**config.mk**
```make
export PLATFORM = ihp-sg13g2
export DESIGN_NAME = pc_unit
export DESIGN_NICKNAME = d
export VERILOG_FILES = /design/src/rtl/pc_pkg.sv /design/src/rtl/pc_ras.sv /design/src/rtl/pc_unit.sv
export SDC_FILE = /design/constraint.sdc
export NUM_CORES = 1
export LEC_CHECK = 0
export BUFFER_PORTS_ARGS = -buffer_cell sg13g2_buf_2
export CORE_ASPECT_RATIO = 1.5
export CORE_MARGIN = 24
export CORE_UTILIZATION = 50
export DETAILED_ROUTE_END_ITERATION = 10
export PLACE_DENSITY = 0.71
export REMOVE_ABC_BUFFERS = 1
export SYNTH_ARGS = -nofsm -noshare
export SYNTH_HDL_FRONTEND = slang
export SYNTH_HIERARCHICAL = 1
export SYNTH_SLANG_ARGS = --single-unit
```
**constraint.sdc**
```tcl
create_clock -name clock -period 3.4 [get_ports clock]
set_clock_uncertainty 0.15 [all_clocks]
set_input_delay 0 -clock clock [delete_from_list [all_inputs] [get_ports clock]]
set_output_delay 0 -clock clock [all_outputs]
set_load 0.05 [all_outputs]
```
**src/rtl/pc_pkg.sv**
```systemverilog
// Shared types and constants for the program-counter unit: next-PC source
// encoding, the boot/run state type and the sequential fetch increment.
package pc_pkg;

  typedef enum logic [2:0] {
    PC_SEQ,
    PC_BR,
    PC_J,
    PC_JR,
    PC_RAS,
    PC_TRAP,
    PC_ERET,
    PC_HOLD
  } pc_sel_t;

  typedef enum logic {
    BOOT,
    RUN
  } pc_state_t;

  localparam int PC_INC = 4;

endpackage

```
**src/rtl/pc_ras.sv**
```systemverilog
// Circular return-address stack. A push onto a full stack overwrites the
// oldest entry while count saturates; push and pop together replace the top.
module pc_ras #(
  parameter int ADDR_W    = 32,
  parameter int RAS_DEPTH = 4
) (
  input  logic                         clock,
  input  logic                         reset,
  input  logic                         push,
  input  logic                         pop,
  input  logic [ADDR_W-1:0]            data,
  output logic [ADDR_W-1:0]            top,
  output logic [$clog2(RAS_DEPTH):0]   count,
  output logic                         empty
);

  localparam int PTR_W = $clog2(RAS_DEPTH);
  localparam logic [PTR_W:0] FULL_COUNT = (PTR_W+1)'(RAS_DEPTH);

  logic [ADDR_W-1:0] mem [RAS_DEPTH];
  logic [PTR_W-1:0]  ptr;
  logic [PTR_W-1:0]  top_idx;
  logic              pop_ok;

  // ptr is the next free slot; when full it also marks the oldest entry.
  assign top_idx = ptr - 1'b1;
  assign top     = mem[top_idx];
  assign empty   = (count == '0);
  assign pop_ok  = pop && !empty;

  always_ff @(posedge clock) begin
    if (!reset) begin
      ptr   <= '0;
      count <= '0;
    end else if (push && pop_ok) begin
      mem[top_idx] <= data;
    end else if (push) begin
      mem[ptr] <= data;
      ptr      <= ptr + 1'b1;
      if (count != FULL_COUNT) count <= count + 1'b1;
    end else if (pop_ok) begin
      ptr   <= ptr - 1'b1;
      count <= count - 1'b1;
    end
  end

endmodule

```
**src/rtl/pc_unit.sv**
```systemverilog
// Program-counter unit: boot/run FSM, prioritised next-PC selection, branch
// and jump target arithmetic, exception PC and the return-address stack.
module pc_unit
  import pc_pkg::*;
#(
  parameter int                ADDR_W       = 32,
  parameter logic [ADDR_W-1:0] RESET_VECTOR = '0,
  parameter logic [31:0]       TRAP_VECTOR  = 32'h8000_0180,
  parameter int                RAS_DEPTH    = 4
) (
  input  logic                       clock,
  input  logic                       reset,
  input  logic                       stall,
  input  logic                       branch_take,
  input  logic [15:0]                branch_imm,
  input  logic                       jump,
  input  logic [25:0]                jump_index,
  input  logic                       jump_reg,
  input  logic [ADDR_W-1:0]          reg_target,
  input  logic                       call,
  input  logic                       ret,
  input  logic                       trap,
  input  logic                       eret,
  output logic [ADDR_W-1:0]          pc,
  output logic [ADDR_W-1:0]          pc_plus4,
  output logic                       pc_valid,
  output logic [ADDR_W-1:0]          epc,
  output logic                       ras_underflow,
  output logic                       fsm_state,
  output logic [$clog2(RAS_DEPTH):0] ras_count
);

  pc_state_t         state;
  pc_sel_t           sel;
  logic [ADDR_W-1:0] next_pc;
  logic [ADDR_W-1:0] br_offset;
  logic [ADDR_W-1:0] br_target;
  logic [ADDR_W-1:0] j_target;
  logic [ADDR_W-1:0] trap_pc;
  logic [ADDR_W-1:0] ras_top;
  logic              ras_empty;
  logic              ras_push;
  logic              ras_pop;

  assign fsm_state = (state == RUN);

  assign pc_plus4  = pc + ADDR_W'(PC_INC);
  assign br_offset = {{(ADDR_W-18){branch_imm[15]}}, branch_imm, 2'b00};
  assign br_target = pc_plus4 + br_offset;
  assign j_target  = {pc_plus4[ADDR_W-1:28], jump_index, 2'b00};
  assign trap_pc   = ADDR_W'(TRAP_VECTOR);

  // Trap outranks stall so an exception is never lost behind a pipeline hold.
  always_comb begin
    sel = PC_SEQ;
    if (state == BOOT)                sel = PC_HOLD;
    else if (trap)                    sel = PC_TRAP;
    else if (stall)                   sel = PC_HOLD;
    else if (eret)                    sel = PC_ERET;
    else if (jump_reg && ret && !ras_empty) sel = PC_RAS;
    else if (jump_reg)                sel = PC_JR;
    else if (jump)                    sel = PC_J;
    else if (branch_take)             sel = PC_BR;
  end

  always_comb begin
    next_pc = pc_plus4;
    case (sel)
      PC_BR:   next_pc = br_target;
      PC_J:    next_pc = j_target;
      PC_JR:   next_pc = reg_target;
      PC_RAS:  next_pc = ras_top;
      PC_TRAP: next_pc = trap_pc;
      PC_ERET: next_pc = epc;
      PC_HOLD: next_pc = pc;
      default: next_pc = pc_plus4;
    endcase
  end

  assign ras_push = call && (sel == PC_J || sel == PC_JR || sel == PC_RAS);
  assign ras_pop  = (sel == PC_RAS);

  always_ff @(posedge clock) begin
    if (!reset) begin
      state         <= BOOT;
      pc            <= RESET_VECTOR;
      pc_valid      <= 1'b0;
      epc           <= '0;
      ras_underflow <= 1'b0;
    end else begin
      case (state)
        BOOT: begin
          state         <= RUN;
          pc_valid      <= 1'b1;
          ras_underflow <= 1'b0;
        end
        default: begin
          pc <= next_pc;
          if (sel == PC_TRAP) epc <= pc;
          // A ret that fell through to the register target found the stack empty.
          ras_underflow <= (sel == PC_JR) && ret;
        end
      endcase
    end
  end

  pc_ras #(
    .ADDR_W    (ADDR_W),
    .RAS_DEPTH (RAS_DEPTH)
  ) u_ras (
    .clock (clock),
    .reset (reset),
    .push  (ras_push),
    .pop   (ras_pop),
    .data  (pc_plus4),
    .top   (ras_top),
    .count (ras_count),
    .empty (ras_empty)
  );

endmodule

```
**ihp-sg13g2_excerpts/config.mk**
```make
# Excerpt of ihp-sg13g2/config.mk
# The design's config.mk overrides what is set with ?=.
export DONT_USE_CELLS += \
sg13g2_lgcp_1 \
sg13g2_sighold \
sg13g2_slgcp_1 \
sg13g2_dfrbp_2
export IO_PLACER_V ?= Metal2
export IO_PLACER_H ?= Metal3
export CORE_MARGIN ?= 17.5
export PLACE_DENSITY ?= 0.65
export MIN_ROUTING_LAYER    ?= Metal2
export MAX_ROUTING_LAYER    ?= Metal5
```
**ihp-sg13g2_excerpts/tech.lef**
```lef
# Excerpt of ihp-sg13g2/lef/sg13g2_tech.lef
LAYER Metal2
  TYPE ROUTING ;
  DIRECTION VERTICAL ;
  PITCH 0.48 ;
  WIDTH 0.20 ;
END Metal2
LAYER Metal3
  TYPE ROUTING ;
  DIRECTION HORIZONTAL ;
  PITCH 0.42 ;
  WIDTH 0.20 ;
END Metal3
LAYER Metal4
  TYPE ROUTING ;
  DIRECTION VERTICAL ;
  PITCH 0.48 ;
  WIDTH 0.20 ;
END Metal4
LAYER Metal5
  TYPE ROUTING ;
  DIRECTION HORIZONTAL ;
  PITCH 0.42 ;
  WIDTH 0.20 ;
END Metal5
# Excerpt of ihp-sg13g2/lef/sg13g2_stdcell.lef
SITE CoreSite
  CLASS CORE ;
  SIZE 0.48 BY 3.78 ;
END CoreSite
```
**ihp-sg13g2_excerpts/setRC.tcl**
```tcl
# Excerpt of ihp-sg13g2/setRC.tcl
# kohm/um and pF/um, for estimates until the routed wires are extracted.
set_layer_rc -layer Metal2 -resistance 2.53519E-03 -capacitance 1.69121E-04
set_layer_rc -layer Metal3 -resistance 1.54329E-03 -capacitance 1.82832E-04
set_layer_rc -layer Metal4 -resistance 6.31424E-04 -capacitance 1.66454E-04
set_layer_rc -layer Metal5 -resistance 6.84051E-04 -capacitance 8.57431E-05
set_wire_rc -signal -resistance 2.07259E-03 -capacitance 1.73072E-04
set_wire_rc -clock -resistance 2.48603E-03 -capacitance 1.44812E-04
```
**ihp-sg13g2_excerpts/cells.lib**
```liberty
/* An excerpt, not the whole library; the values are those that the flow read. Cells: for some kinds
   of gate, the type with the most total area after synthesis of the first run. It also covers part
   of the worst setup path after synthesis of the first run. Delay tables are given for some arcs of
   that path. Where several tables fit an arc's edges, the slowest sets its delay; tables that set
   no delay on this path are left out. Other cells, attributes and tables are omitted. */
/* ihp-sg13g2/lib/sg13g2_stdcell_typ_1p20V_25C.lib */
library (sg13g2_stdcell_typ_1p20V_25C) {
  delay_model : table_lookup;
  capacitive_load_unit (1,pf);
  leakage_power_unit : "1pW";
  time_unit : "1ns";
  voltage_unit : "1V";
  input_threshold_pct_fall : 50;
  input_threshold_pct_rise : 50;
  nom_temperature : 25;
  nom_voltage : 1.2;
  output_threshold_pct_fall : 50;
  output_threshold_pct_rise : 50;
  slew_lower_threshold_pct_fall : 20;
  slew_lower_threshold_pct_rise : 20;
  slew_upper_threshold_pct_fall : 80;
  slew_upper_threshold_pct_rise : 80;
  operating_conditions (sg13g2_stdcell_typ_1p20V_25C) {
    process : 1;
    temperature : 25;
    voltage : 1.2;
  }
  lu_table_template (TIMING_DELAY_7x7ds1) {
    variable_1 : input_net_transition;
    variable_2 : total_output_net_capacitance;
  }
  cell (sg13g2_a221oi_1) {
    area : 14.5152;
    cell_leakage_power : 157.856;
    pin (Y) {
      direction : "output";
      function : "!((A1*A2)+(B1*B2)+C1)";
    }
    pin (A1) {
      direction : "input";
      capacitance : 0.00296655;
    }
    pin (A2) {
      direction : "input";
      capacitance : 0.00300247;
    }
    pin (B1) {
      direction : "input";
      capacitance : 0.00292453;
    }
    pin (B2) {
      direction : "input";
      capacitance : 0.00302059;
    }
    pin (C1) {
      direction : "input";
      capacitance : 0.0028559;
    }
  }
  cell (sg13g2_a22oi_1) {
    area : 10.8486;
    pin (Y) {
      direction : "output";
      function : "!((A1*A2)+(B1*B2))";
      timing () {
        related_pin : "B1";
        timing_sense : negative_unate;
        timing_type : combinational;
        when : "(A1 * !A2)";
        cell_fall (TIMING_DELAY_7x7ds1) {
          index_1 ("0.0186, 0.0966, 0.174, 0.3294, 0.6408, 1.263, 2.5074");
          index_2 ("0.001, 0.0234, 0.039, 0.0648, 0.108, 0.18, 0.3");
          values ( \
            "0.0392895, 0.132523, 0.196442, 0.30198, 0.478713, 0.772767, 1.26256", \
            "0.0650739, 0.169775, 0.234439, 0.340291, 0.517098, 0.811561, 1.30114", \
            "0.0807496, 0.201356, 0.269038, 0.376183, 0.553323, 0.847641, 1.33809", \
            "0.101953, 0.253105, 0.329126, 0.443632, 0.624518, 0.919581, 1.40981", \
            "0.129183, 0.333669, 0.427206, 0.559187, 0.756708, 1.06264, 1.55541", \
            "0.164868, 0.452975, 0.575339, 0.742205, 0.976654, 1.3183, 1.8381", \
            "0.213162, 0.613124, 0.787726, 1.0131, 1.31454, 1.73101, 2.32556" \
          );
        }
      }
    }
    pin (A1) {
      direction : "input";
      capacitance : 0.00310361;
    }
    pin (A2) {
      direction : "input";
      capacitance : 0.00309569;
    }
    pin (B1) {
      direction : "input";
      capacitance : 0.00303787;
    }
    pin (B2) {
      direction : "input";
      capacitance : 0.00301539;
    }
  }
  cell (sg13g2_buf_1) {
    area : 7.2576;
    cell_leakage_power : 110.317;
    pin (X) {
      direction : "output";
      function : "A";
      timing () {
        related_pin : "A";
        timing_sense : positive_unate;
        timing_type : combinational;
        cell_rise (TIMING_DELAY_7x7ds1) {
          index_1 ("0.0186, 0.0966, 0.174, 0.3294, 0.6408, 1.263, 2.5074");
          index_2 ("0.001, 0.0234, 0.039, 0.0648, 0.108, 0.18, 0.3");
          values ( \
            "0.0497009, 0.115315, 0.158891, 0.230819, 0.350969, 0.551218, 0.884669", \
            "0.0829743, 0.149228, 0.192875, 0.26469, 0.385024, 0.585176, 0.91895", \
            "0.103788, 0.170779, 0.214343, 0.286279, 0.406452, 0.606907, 0.940268", \
            "0.132908, 0.202704, 0.246186, 0.317797, 0.437829, 0.63809, 0.971759", \
            "0.172056, 0.249008, 0.292117, 0.363637, 0.483223, 0.683356, 1.01661", \
            "0.224761, 0.315172, 0.358203, 0.429152, 0.5489, 0.747993, 1.08054", \
            "0.295565, 0.406667, 0.45348, 0.525325, 0.64542, 0.845755, 1.1786" \
          );
        }
      }
    }
    pin (A) {
      direction : "input";
      capacitance : 0.00226339;
    }
  }
  cell (sg13g2_dfrbpq_1) {
    area : 48.9888;
    cell_leakage_power : 510.516;
    pin (Q) {
      direction : "output";
      function : "IQ";
    }
    pin (CLK) {
      direction : "input";
      capacitance : 0.00276968;
    }
    pin (D) {
      direction : "input";
      capacitance : 0.00141962;
    }
    pin (RESET_B) {
      direction : "input";
      capacitance : 0.00508666;
    }
    ff (IQ,IQN) {
      clear : "RESET_B'";
      clocked_on : "CLK";
      next_state : "D";
    }
  }
  cell (sg13g2_mux2_1) {
    area : 18.144;
    cell_leakage_power : 246.339;
    pin (X) {
      direction : "output";
      function : "(!S*A0)+(S*A1)";
    }
    pin (A0) {
      direction : "input";
      capacitance : 0.00278055;
    }
    pin (A1) {
      direction : "input";
      capacitance : 0.00288461;
    }
    pin (S) {
      direction : "input";
      capacitance : 0.00505031;
    }
  }
  cell (sg13g2_o21ai_1) {
    area : 9.072;
    cell_leakage_power : 126.64;
    pin (Y) {
      direction : "output";
      function : "!((A1+A2)*B1)";
    }
    pin (A1) {
      direction : "input";
      capacitance : 0.00337155;
    }
    pin (A2) {
      direction : "input";
      capacitance : 0.0033406;
    }
    pin (B1) {
      direction : "input";
      capacitance : 0.00320963;
    }
  }
}
```
==> Cells and area after synthesis of the first run, for the excerpt's cell types <==
{ "synth_cells_by_type": {"columns": ["cell", "n", "area_um2"], "rows": [
  ["dfrbpq_1", 200, 9797.8],
  ["a221oi_1", 137, 1988.6],
  ["mux2_1", 96, 1741.8],
  ["o21ai_1", 190, 1723.7],
  ["buf_1", 144, 1045.1],
  ["a22oi_1", 13, 141.0],
  ["types not in the excerpt (32)", 957, 9732.4],
  ["all cells", 1737, 26170.4]
]} }

==> Slew, load and delay along the worst setup path after synthesis of the first run <==
OpenSTA, ideal clock, no wires.
{ "synth_path_start": {"kind": "flip-flop to flip-flop", "launch_clock_arrival_ns": 0.0000} }
{ "synth_path_arcs": {"columns": ["cell", "pins", "edges", "in_slew_ns", "fanout", "output_load_pF", "arc_delay_ns", "out_arrival_ns"], "rows": [
  ["dfrbpq_1", "CLK -> Q", "rise -> rise", 0.0000, 2, 0.0539, 0.2972, 0.2972],
  ["buf_4", "A -> X", "rise -> rise", 0.2252, 7, 0.0236, 0.1763, 0.4735],
  ["or3_1", "A -> X", "rise -> rise", 0.0494, 2, 0.0064, 0.0972, 0.5707],
  ["buf_4", "A -> X", "rise -> rise", 0.0390, 10, 0.0284, 0.1042, 0.6749],
  ["buf_1", "A -> X", "rise -> rise", 0.0458, 10, 0.0309, 0.1481, 0.8230],
  ["inv_1", "A -> Y", "rise -> fall", 0.1339, 1, 0.0022, 0.0496, 0.8726],
  ["nand3b_1", "A_N -> Y", "fall -> fall", 0.0339, 2, 0.0054, 0.1092, 0.9818],
  ["o21ai_1", "B1 -> Y", "fall -> rise", 0.0749, 1, 0.0032, 0.0523, 1.0340],
  ["a22oi_1", "B1 -> Y", "rise -> fall", 0.0716, 1, 0.0022, 0.0624, 1.0964],
  ["buf_1", "A -> X", "fall -> fall", 0.0824, 5, 0.0169, 0.1195, 1.2159],
  ["nor3_1", "A -> Y", "fall -> rise", 0.0617, 6, 0.0168, 0.2317, 1.4476],
  ["buf_1", "A -> X", "rise -> rise", 0.2456, 10, 0.0298, 0.2032, 1.6508],
  ["buf_1", "A -> X", "rise -> rise", 0.1307, 12, 0.0356, 0.1930, 1.8438],
  ["buf_2", "A -> X", "rise -> rise", 0.1535, 10, 0.0300, 0.1570, 2.0008],
  ["and2_1", "A -> X", "rise -> rise", 0.0745, 1, 0.0027, 0.0945, 2.0954],
  ["buf_2", "A -> X", "rise -> rise", 0.0270, 8, 0.0187, 0.0872, 2.1826],
  ["buf_2", "A -> X", "rise -> rise", 0.0496, 10, 0.0317, 0.1183, 2.3009],
  ["buf_1", "A -> X", "rise -> rise", 0.0753, 10, 0.0346, 0.1714, 2.4724],
  ["o21ai_1", "A1 -> Y", "rise -> fall", 0.1492, 1, 0.0029, 0.0942, 2.5666],
  ["a221oi_1", "B1 -> Y", "fall -> rise", 0.0521, 1, 0.0014, 0.1106, 2.6772]
]} }
{ "synth_path_end": {"arrival_ns": 2.6772, "t_required_ns": 3.1110, "path_slack_ns": 0.4338} }

==> results of run 1 <==
layer usage:
metal / vias to the layer above / routed length, µm / global-route usage
Metal4: 12 / 6250 / 0.0129
Metal2: 7040 / 36200 / 0.316
Metal1: 7376 / - / -
Metal3: 848 / 28600 / 0.169
Metal5: - / 113 / 0
worst max-delay path, cell delays in order, from the launching register on:
cell and delay, ps:
dfrbpq_1 230, buf_1 190, nor4_1 120, nor4_2 230, a221oi_1 190, o21ai_1 260, nand4_1 260, a21oi_1 270
a21oi_2 140, buf_1 150, nor4_2 230, o21ai_1 110, and3_1 100, a21oi_1 80, dlygate4sd3_1 390
synth_stat cells, drive strengths merged (38+ instances only):
| library cell | count |
|---|---|
| dfrbpq | 200 |
| nand3 | 99 |
| nand2b | 50 |
| a221oi | 137 |
| nor2 | 123 |
| nand2 | 127 |
| o21ai | 190 |
| xnor2 | 38 |
| mux2 | 96 |
| inv | 122 |
| buf | 188 |
| and2 | 55 |
| a21oi | 68 |
| nand4 | 54 |
metrics by stage:
step                setup TNS [ps]  cell area (µm²)  cells
global route                 -17.9            32300   2307
CTS                              0            32100   2294
global placement                 0            29200   2154
detailed placement               0            29200   2154
floorplan                  -177960            25900   1747
finish                           0            32300   2307
registers in the layout (all words and copies together) (netlist names):
signal and count:
u_ras/mem 128, epc 32, pc 32, u_ras/count 3, u_ras/ptr 2, fsm_state 1, pc_valid 1, ras_underflow 1
logic make-up after synthesis:
group                     count (synthesis)  synth area share
xor gates and xnor gates                 55            0.0305
muxes                                   128             0.113
other                                     2          0.000555
DFF                                     200             0.374
and+or+nand+nor                         613             0.209
AOI/OAI and AO/OA                       429             0.181
buffers and inverters                   310            0.0910
what timing repair did:
item	4_1_cts	5_1_grt
setup endpoints to repair	0	15
setup buffers	0	13
endpoints found under the hold margin	48	0
hold buffers	83	0
resized for setup	0	9
worst max-delay path by stage:
stage,endpoint,slack (ps),from,cells after the start
CTS,pc[20],30,pc[3],13
global placement,pc[19],500,pc[5],12
finish,pc[30],170,pc[4],14
detailed placement,pc[19],430,pc[10],13
global route,pc[7],-20,u_ras/count[2],15
floorplan,u_ras/mem[2][0],-1510,u_ras/count[2],10
layout make-up:
class	count	area, µm²	share of cell area
inverters	122	666	0.0206
flip-flops and latches	200	9800	0.304
repair buffers	503	4810	0.149
clock inverters	8	43.5	0.00135
tie cells	200	1450	0.0450
multi-input cells	1225	14000	0.434
clock buffers	49	1500	0.0466
power by group through the flow:
| stage | clock, µW | combinational, µW | sequential (µW) |
|---|---|---|---|
| floorplan | 0 | 773 | 3760 |
| global placement | 0 | 1200 | 3670 |
| CTS | 2170 | 1310 | 3660 |
| finish | 2160 | 1330 | 3660 |
| detailed placement | 0 | 1220 | 3690 |
| global route | 2270 | 1450 | 3680 |
==> out/results.tsv, run 1 <==
metric	value	unit
Tot GR Track Use	0.120	
Reg2Reg Depth	14	
Die H	328	µm
Iter 0 DRT Violations	1152	
crit path DAT	3340	ps
RR Startpoint	pc[4]	
post-synthesis sequential area ratio	0.374	
r2r endpoint	pc[30]	
FP Rows	73	
Worst Path Required	3510	ps
initial antenna violation count	0	
post-synth top area share	0.374	
Synth Cell Area	26200	µm²
# setup viols final	0	
routed via count	15300	
Clock Path Buffers	3	
pre-CTS setup slack	431	ps
cell-internal power	5500	µW
share of cells above drive strength 1	0.116	
Netlist cell types	38	
CP endpoint kind	flop	
Slew Viols, Final	0	
Diodes inserted	0	
Worst-Skew Late Latency	380	ps
hold path depth	6	
clock transition at the registers of the reported paths	30	ps
IO Pins	186	
Initial Utilization	0.508	
DRC viols	0	
nets@finish	2385	
Mapped Cells	1737	
synth top area cells	dfrbpq_1, a221oi_1, mux2_1	
final hold vios	0	
most frequent cells in the layout	buf_1, dfrbpq_1, tiehi, buf_2, o21ai_1	
CTS Buf Count	49	
DPL Wire Length	56100	µm
Fmax	0.310	GHz
Final Cycle Share	0.950	
Routed Antenna Nets	0	
# port buffers	185	
first-pass GRT wire length	107000	µm
leakage	1.38	µW
WHS Endpoint	pc[31]	
core area	51500	µm²
sequential power share	0.512	
Worst Setup Slack, final	170	ps
H-tree depth	5	
vias in the first global route	14300	
yosys warns	4	
die width	235	µm
slew of the pin with the lowest slew margin	507	ps
Tot Pwr	7150	µW
Logic pwr share	0.187	
switching power total	1640	µW
Die ar.	77100	µm²
kind of critical path	reg2reg	
startpoint types	flop	
part of the power in the clock network	0.302	
CTS tree	done	
sw frac	0.230	
Layout Utilization	0.626	
HP Class	in2reg	
# fillers	2701	
area grow syn2layout	23.3	%
Reg2Reg Setup Slack	170	ps
Cell Pwr Density	221	nW/µm²
Worst slew margin	0.798	
IR drop worst, VDD	4670	µV
vias per inst	6.62	
final global-route overflow total	0	
number of tapcells	0	
maxcap violations	0	
pin count of the biggest net entering global routing	17	
first-pass iteration count of the detailed router	5	
Primary FF master, synth	dfrbpq_1	
commonest non-fill, non-tap cell in the layout	buf_1	
WL/cell	30.9	µm
synthesized area per cell	15.1	µm²
Final GP Congestion	0.550	
clock sinks	200	
Routed WL	71200	µm
failing checks	fanout limit	
area leader, netlist	dfrbpq_1	
Seq cells post-synth	200	
root buffer cell	buf_8	
Tmin final	3230	ps
max-fanout violation count	1	
Worst Path Max Fanout	8	
hold_sp	jump_reg	
Final Hold Slack	43.0	ps
outcome	finished, violations left	
Note: power is estimated with default switching activity, not from simulation.
==> run 2, diff against run 1 <==
--- a/config.mk
+++ b/config.mk
@@ -5,12 +5,13 @@
 export SDC_FILE = /design/constraint.sdc
 export NUM_CORES = 1
 export LEC_CHECK = 0
+export ABC_AREA = 1
 export BUFFER_PORTS_ARGS = -buffer_cell sg13g2_buf_2
 export CORE_ASPECT_RATIO = 1.5
 export CORE_MARGIN = 24
 export CORE_UTILIZATION = 50
 export DETAILED_ROUTE_END_ITERATION = 10
-export PLACE_DENSITY = 0.71
+export PLACE_DENSITY = 0.72
 export REMOVE_ABC_BUFFERS = 1
 export SYNTH_ARGS = -nofsm -noshare
 export SYNTH_HDL_FRONTEND = slang
==> constraint.sdc (replaced) <==
create_clock -name clock -period 3.7 [get_ports clock]
set_clock_uncertainty 0.15 [all_clocks]
set_input_delay 0 -clock clock [delete_from_list [all_inputs] [get_ports clock]]
set_output_delay 0 -clock clock [all_outputs]
set_load 0.05 [all_outputs]
==> run 2 against run 1 <==
  * Largest power group unchanged
  * The run still ends with fanout limit unresolved
  * Clock power shrank 8%
  * First-iteration DRC count is 14% lower
  * Final area fell by 12%
  * Sequential power decreased by 15%
  * Total power is 18% lower
  * Sequential share of layout area increased by 4.3 points
  * Die area decreased by 13%
  * Combinational power decreased by 44%
  * Synthesized area shrank 16%
  * Register-to-register slack got worse by 50 ps
  * Via count fell by 15%
==> out/results.tsv, run 2 <==
metric	value	unit	change
area leader, netlist	dfrbpq_1		
Die ar.	66700	µm²	-13%
IO Pins	186		unchanged
root buffer cell	buf_8		
Synth Cell Area	21900	µm²	-16%
compound-cell area share of the yosys netlist	0.147		-0.0343
Synth top cells by count	nand2_1, dfrbpq_1, nand3_1		
initial antenna violation count	0		unchanged
area grow syn2layout	29.0	%	
vias in the first global route	12600		-12%
synth top area cells	dfrbpq_1, nand2_1, nand3_1		
post-synthesis simple-gate area fraction	0.289		+0.0799
RSZ-0062 raised after global routing	yes		
Metal4 wire length	3400	µm	-46%
Worst Path Required	3800	ps	+290 ps
Design Area, Final	28300	µm²	-12%
FP Rows	67		-8.2%
final global-route overflow total	0		unchanged
CTS Buf Count	49		unchanged
Clock Path Buffers	3		unchanged
# setup viols final	0		unchanged
DRC viols	0		unchanged
Seq cells post-synth	200		unchanged
post-synthesis xor/xnor area fraction	0.0298		-0.000706
Worst Path Max Fanout	5		-3
Netlist cell types	33		-13%
max-fanout violation count	1		unchanged
max reg flops	128		unchanged
post-synthesis sequential area ratio	0.447		+0.0726
pre-CTS setup slack	-9.23	ps	-441 ps
biggest regs	u_ras/mem x128, epc x32, pc x32		
Iter 0 DRT Violations	986		-14%
Placed Area	25000	µm²	-14%
Reg with most FFs	u_ras/mem		
largest family of logic cells by synthesized area	simple AND/OR/NAND/NOR gates		
top-count cell post-synth	nand2_1		
Final GP Congestion	0.545		-1.0%
Reg2Reg Setup Slack	120	ps	-50 ps
nets@finish	2262		-5.2%
Worst slew margin	0.728		-0.0700
Slew Viols, Final	0		unchanged
yosys warns	4		unchanged
core area	43300	µm²	-16%
pin count of the biggest net entering global routing	17		unchanged
Metal3 routed WL	25600	µm	-11%
number of tapcells	0		unchanged
Buf/Inv on CP	1		-2
DPL Wire Length	45600	µm	-19%
multi-input combinational cell area	10200	µm²	-27%
Fmax	0.279	GHz	-9.8%
CTS tree	done		
Routed WL	59400	µm	-17%
failing checks	fanout limit		
slew of the pin with the lowest slew margin	683	ps	+176 ps
Final Cycle Share	0.967		+0.0173
CP endpoint kind	flop		
clock sinks	200		unchanged
H-tree depth	5		unchanged
crit path DAT	3680	ps	+340 ps
synthesized area per cell	14.1	µm²	-6.2%
post-synthesis mux area share	0		-0.113
commonest non-fill, non-tap cell in the layout	nand2_1		
crit-path max cell delay	210	ps	-180 ps
share of cells above drive strength 1	0.138		+0.0221
Diodes inserted	0		unchanged
leakage	1.09	µW	-21%
Layout Utilization	0.653		+0.0270
HP Class	in2reg		
Cell Pwr Density	207	nW/µm²	-6.6%
Worst Setup Slack, final	121	ps	-49.1 ps
WL/cell	27.2	µm	-12%
routed via count	12900		-15%
die width	219	µm	-6.7%
first-pass iteration count of the detailed router	6		+1
Initial Utilization	0.507		-0.00140
IR drop worst, VDD	8790	µV	+88%
Tot GR Track Use	0.116		-0.00440
Routed Antenna Nets	0		unchanged
startpoint types	flop		
Tmin final	3580	ps	+349 ps
clock transition at the registers of the reported paths	30	ps	about the same
vias per inst	5.93		-10%
most used cell, CP	nand2_2		
Die H	304	µm	-7.2%
CP max-delay cell	dfrbpq_2		
Worst-Skew Late Latency	380	ps	about the same
maxcap violations	0		unchanged
final hold vios	0		unchanged
outcome	finished, violations left		
kind of critical path	reg2reg		
# fillers	2285		-15%
first-pass GRT wire length	89200	µm	-16%
Mapped Cells	1551		-11%
Primary FF master, synth	dfrbpq_1		
Storage cell area	9800	µm²	about the same
most frequent cells in the layout	nand2_1, buf_1, tiehi		
# port buffers	185		unchanged
wl on Metal2	30300	µm	-16%
Crit path max-delay family	simple AND/OR/NAND/NOR gates		
post-synth top area share	0.447		+0.0726
==> run 2: worst paths after layout <==
check / start / to / cells after the start
worst max-delay path: pc[3] / pc[31] / 33
worst min-delay path: branch_imm[15] / pc[24] / 7
worst max register to register: pc[3] / pc[31] / 33
worst min register to register: u_ras/mem[3][6] / u_ras/mem[3][6] / 2
==> run 2: kinds of logic (layout without fill, tap and decap cells) <==
family                    after synthesis  after routing
other                                   2            200
and+or+nand+nor                       778            778
buffers and inverters                 220            655
DFF                                   200            200
AOI/OAI and AO/OA                     306            306
xor gates and xnor gates               45             45
==> run 2: timing repair <==
action / in CTS / in global routing
endpoints found under the hold margin: 62 / 0
endpoints found under the setup margin: 1 / 17
setup buffers: 2 / 46
gates resized for setup: 0 / 15
pin swaps: 1 / 27
hold buffers: 78 / 0
==> run 2: per-stage QoR <==
step	power, µW	setup TNS, ps	hold WS [ps]	std cells
finish	5850	0	84.8	2184
global route	6010	-228	93.5	2184
CTS	5820	0	41.7	2138
detailed placement	3800	-9.23	32.1	2001
global placement	3790	0	31.6	2001
floorplan	3560	-334	-118	1646
==> run 2: final cells by class <==
class | instances | share of cell area
clock inverter | 8 | 0.00154
sequential | 200 | 0.347
tie | 200 | 0.0513
inverter | 117 | 0.0229
multi-input combinational | 1129 | 0.362
clock buffer | 49 | 0.0532
timing repair buffer | 481 | 0.162
==> run 2: worst register-to-register path: cells and delay by family, from the launching register on <==
family	cells	stage delay (ps)
and+or+nand+nor	28	2550
xor gates and xnor gates	3	390
DFF	1	210
AOI/OAI and AO/OA	1	60
buffers and inverters	1	110
==> run 2: layer usage <==
metal   track usage  up-vias  part of all wire
Metal5            0        -           0.00051
Metal4      0.00118        4             0.057
Metal3        0.177      502              0.43
Metal2        0.297     6007              0.51
Metal1            -     6432                 -
==> run 2: power breakdown <==
part | internal, µW | switching [µW]
clock network | 1290 | 693
registers | 3070 | 47.3
logic | 265 | 486
total | 4620 | 1230
==> run 3, diff against run 2 <==
--- a/config.mk
+++ b/config.mk
@@ -5,13 +5,12 @@
 export SDC_FILE = /design/constraint.sdc
 export NUM_CORES = 1
 export LEC_CHECK = 0
-export ABC_AREA = 1
 export BUFFER_PORTS_ARGS = -buffer_cell sg13g2_buf_2
 export CORE_ASPECT_RATIO = 1.5
 export CORE_MARGIN = 24
 export CORE_UTILIZATION = 50
 export DETAILED_ROUTE_END_ITERATION = 10
-export PLACE_DENSITY = 0.72
+export PLACE_DENSITY = 0.74
 export REMOVE_ABC_BUFFERS = 1
 export SYNTH_ARGS = -nofsm -noshare
 export SYNTH_HDL_FRONTEND = slang
==> constraint.sdc (replaced) <==
create_clock -name clock -period 3.2 [get_ports clock]
set_clock_uncertainty 0.15 [all_clocks]
set_input_delay 0 -clock clock [delete_from_list [all_inputs] [get_ports clock]]
set_output_delay 0 -clock clock [all_outputs]
set_load 0.05 [all_outputs]
==> run 3 against run 2 <==
  * The flow still finishes with violations (fanout limit)
  * Largest cell class unchanged
  * First-iteration DRC count rose by 63%
  * Critical path depth fell by 22
  * Via count rose by 20%
  * Worst setup slack improved by 43 ps
  * Combinational power rose by 89%
  * Non-clock buffer count rose by 32
  * Die area rose by 16%
  * Routed wire length rose by 23%
  * Total power rose by 30%
  * Highest routed layer unchanged
  * Sequential share of layout area fell by 4.3 points
  * Sequential power rose by 25%
==> out/results.tsv, run 3 (synthesis gave the netlist of run 1 again) <==
metric	value	unit	change
Reg2Reg Setup Slack	160	ps	+40 ps
slew of the pin with the lowest slew margin	829	ps	+147 ps
Iter 0 DRT Violations	1605		+63%
Die H	328	µm	+7.8%
vias per inst	6.72		+13%
area grow syn2layout	23.4	%	
Die ar.	77100	µm²	+16%
final global-route overflow total	0		unchanged
initial antenna violation count	0		unchanged
Slew Viols, Final	0		unchanged
CP endpoint kind	flop		
Final Hold Slack	55.8	ps	-29.1 ps
most frequent cells in the layout	buf_1, buf_2, dfrbpq_1, tiehi, o21ai_1		
post-route insts no fill	2317		+6.1%
pin count of the biggest net entering global routing	17		unchanged
first-pass GRT wire length	109000	µm	+22%
die width	235	µm	+7.2%
HP Class	in2reg		
Clock Path Buffers	3		unchanged
CP max-delay cell	dlygate4sd3_1		
Tmin final	3040	ps	-543 ps
Tot GR Track Use	0.123		+0.00748
Crit path max-delay family	buffers and inverters		
first-pass iteration count of the detailed router	5		-1
failing checks	fanout limit		
outcome	finished, violations left		
nets@finish	2395		+5.9%
Worst Path Required	3320	ps	-480 ps
root buffer cell	buf_8		
max-fanout violation count	1		unchanged
biggest regs	u_ras/mem x128, epc x32, pc x32		
maxcap violations	0		unchanged
Reg2Reg Depth	11		-67%
Final GP Congestion	0.552		+1.3%
Diodes inserted	0		unchanged
clock sinks	200		unchanged
# setup viols final	0		unchanged
# fillers	2697		+18%
Routed WL	73100	µm	+23%
WL/cell	31.6	µm	+16%
leakage	1.39	µW	+27%
kind of critical path	reg2reg		
Routed Antenna Nets	0		unchanged
number of tapcells	0		unchanged
commonest non-fill, non-tap cell in the layout	buf_1		
core area	51500	µm²	+19%
Tot Pwr	7620	µW	+30%
share of cells above drive strength 1	0.115		-0.0230
Critical Path, Cell by Cell	nand2b_1 > or2_1 > nor4_1 > buf_1 > a21o_2 > buf_1 > and2_1 > a221oi_1 > dlygate4sd3_1 > a21oi_1 > dlygate4sd3_1		
crit-path max cell delay	430	ps	+220 ps
# port buffers	185		unchanged
CTS Buf Count	49		unchanged
placed cells	2167		+8.3%
hold path depth	4		-3
CTS tree	done		
DPL Wire Length	57000	µm	+25%
IR drop worst, VDD	7680	µV	-13%
Worst slew margin	0.669		-0.0585
routed via count	15600		+20%
final hold vios	0		unchanged
Worst-Skew Late Latency	400	ps	+20 ps
WHS Endpoint	pc[0]		
hold_sp	reg_target[0]		
vias in the first global route	14800		+18%
IO Pins	186		unchanged
H-tree depth	5		unchanged
Reg with most FFs	u_ras/mem		
Setup crit start	fsm_state		
RR Startpoint	fsm_state		
Final Cycle Share	0.949		-0.0187
Fmax	0.329	GHz	+18%
max reg flops	128		unchanged
FP Rows	73		+9.0%
Buf/Inv on CP	4		+3
startpoint types	flop		
Worst Path Max Fanout	8		+3
DRC viols	0		unchanged
crit path DAT	3150	ps	-530 ps
clock transition at the registers of the reported paths	30	ps	about the same
Cell Pwr Density	236	nW/µm²	+14%
r2r endpoint	pc[4]		
Initial Utilization	0.508		+0.00140
[run 3: changes by cell type in the layout (fill, tap and decap cells not counted), sizes merged, moves of 29 or more]
cell	before	now
nor2	73	123
nand3	182	99
a221oi	46	137
nand2	449	127
and2	9	55
mux2	0	96
buf	452	481
mux4	0	32
a22oi	53	13
o21ai	88	190
nand4	8	54
nand2b	14	50
[run 3: what timing repair did]
action / 4_1_cts / 5_1_grt
setup buffers: 0 / 12
gates resized for setup: 0 / 6
hold buffers: 81 / 0
setup endpoints to repair: 0 / 23
endpoints found under the hold margin: 47 / 0
[run 3: area by class of cell]
cell class / instances / area [µm²] / area share
Clock buffer: 49 / 1500 / 0.0466
Timing Repair Buffer: 513 / 4840 / 0.150
Clock inverter: 8 / 43.5 / 0.00135
Sequential cell: 200 / 9800 / 0.303
Multi-Input combinational cell: 1225 / 14000 / 0.433
Inverter: 122 / 666 / 0.0206
Tie cell: 200 / 1450 / 0.0450
[run 3: routing by layer]
layer / vias to the layer above / wire (µm) / GRT usage
Metal5: - / 52 / 0
Metal4: 15 / 7330 / 0.0162
Metal3: 961 / 29500 / 0.173
Metal2: 7200 / 36200 / 0.321
Metal1: 7391 / - / -
[run 3: worst max path at each step]
| stage | depth (start not counted) | slack, ps | end |
|---|---|---|---|
| 2_1_floorplan | 10 | -1710 | u_ras/mem[2][0] |
| 3_3_place_gp | 13 | 290 | pc[19] |
| 3_5_place_dp | 13 | 140 | pc[19] |
| 4_1_cts | 16 | 20 | pc[6] |
| 5_1_grt | 14 | -2 | pc[31] |
| 6_report | 11 | 160 | pc[4] |
[run 3: per-stage QoR]
stage               setup WS (ps)   util  TNS, ps  instance area [µm²]
floorplan                   -1710      -  -208550                25900
global placement              292  0.569        0                29300
detailed placement            140  0.569        0                29300
CTS                          23.6  0.625        0                32200
global route                -2.32  0.627    -2.32                32300
finish                        165  0.627        0                32300
[run 3: worst register-to-register path, delay by kind of cell (launching register included)]
family / cells / stage delay, ps
AOI/OAI and AO/OA: 3 / 370
buffers and inverters: 4 / 1320
DFF: 1 / 240
and+or+nand+nor: 4 / 830
[run 3: where the power goes]
group,switching (µW),internal [µW]
Clock,807,1490
Sequential,147,3740
Combinational,814,611
Total,1770,5850
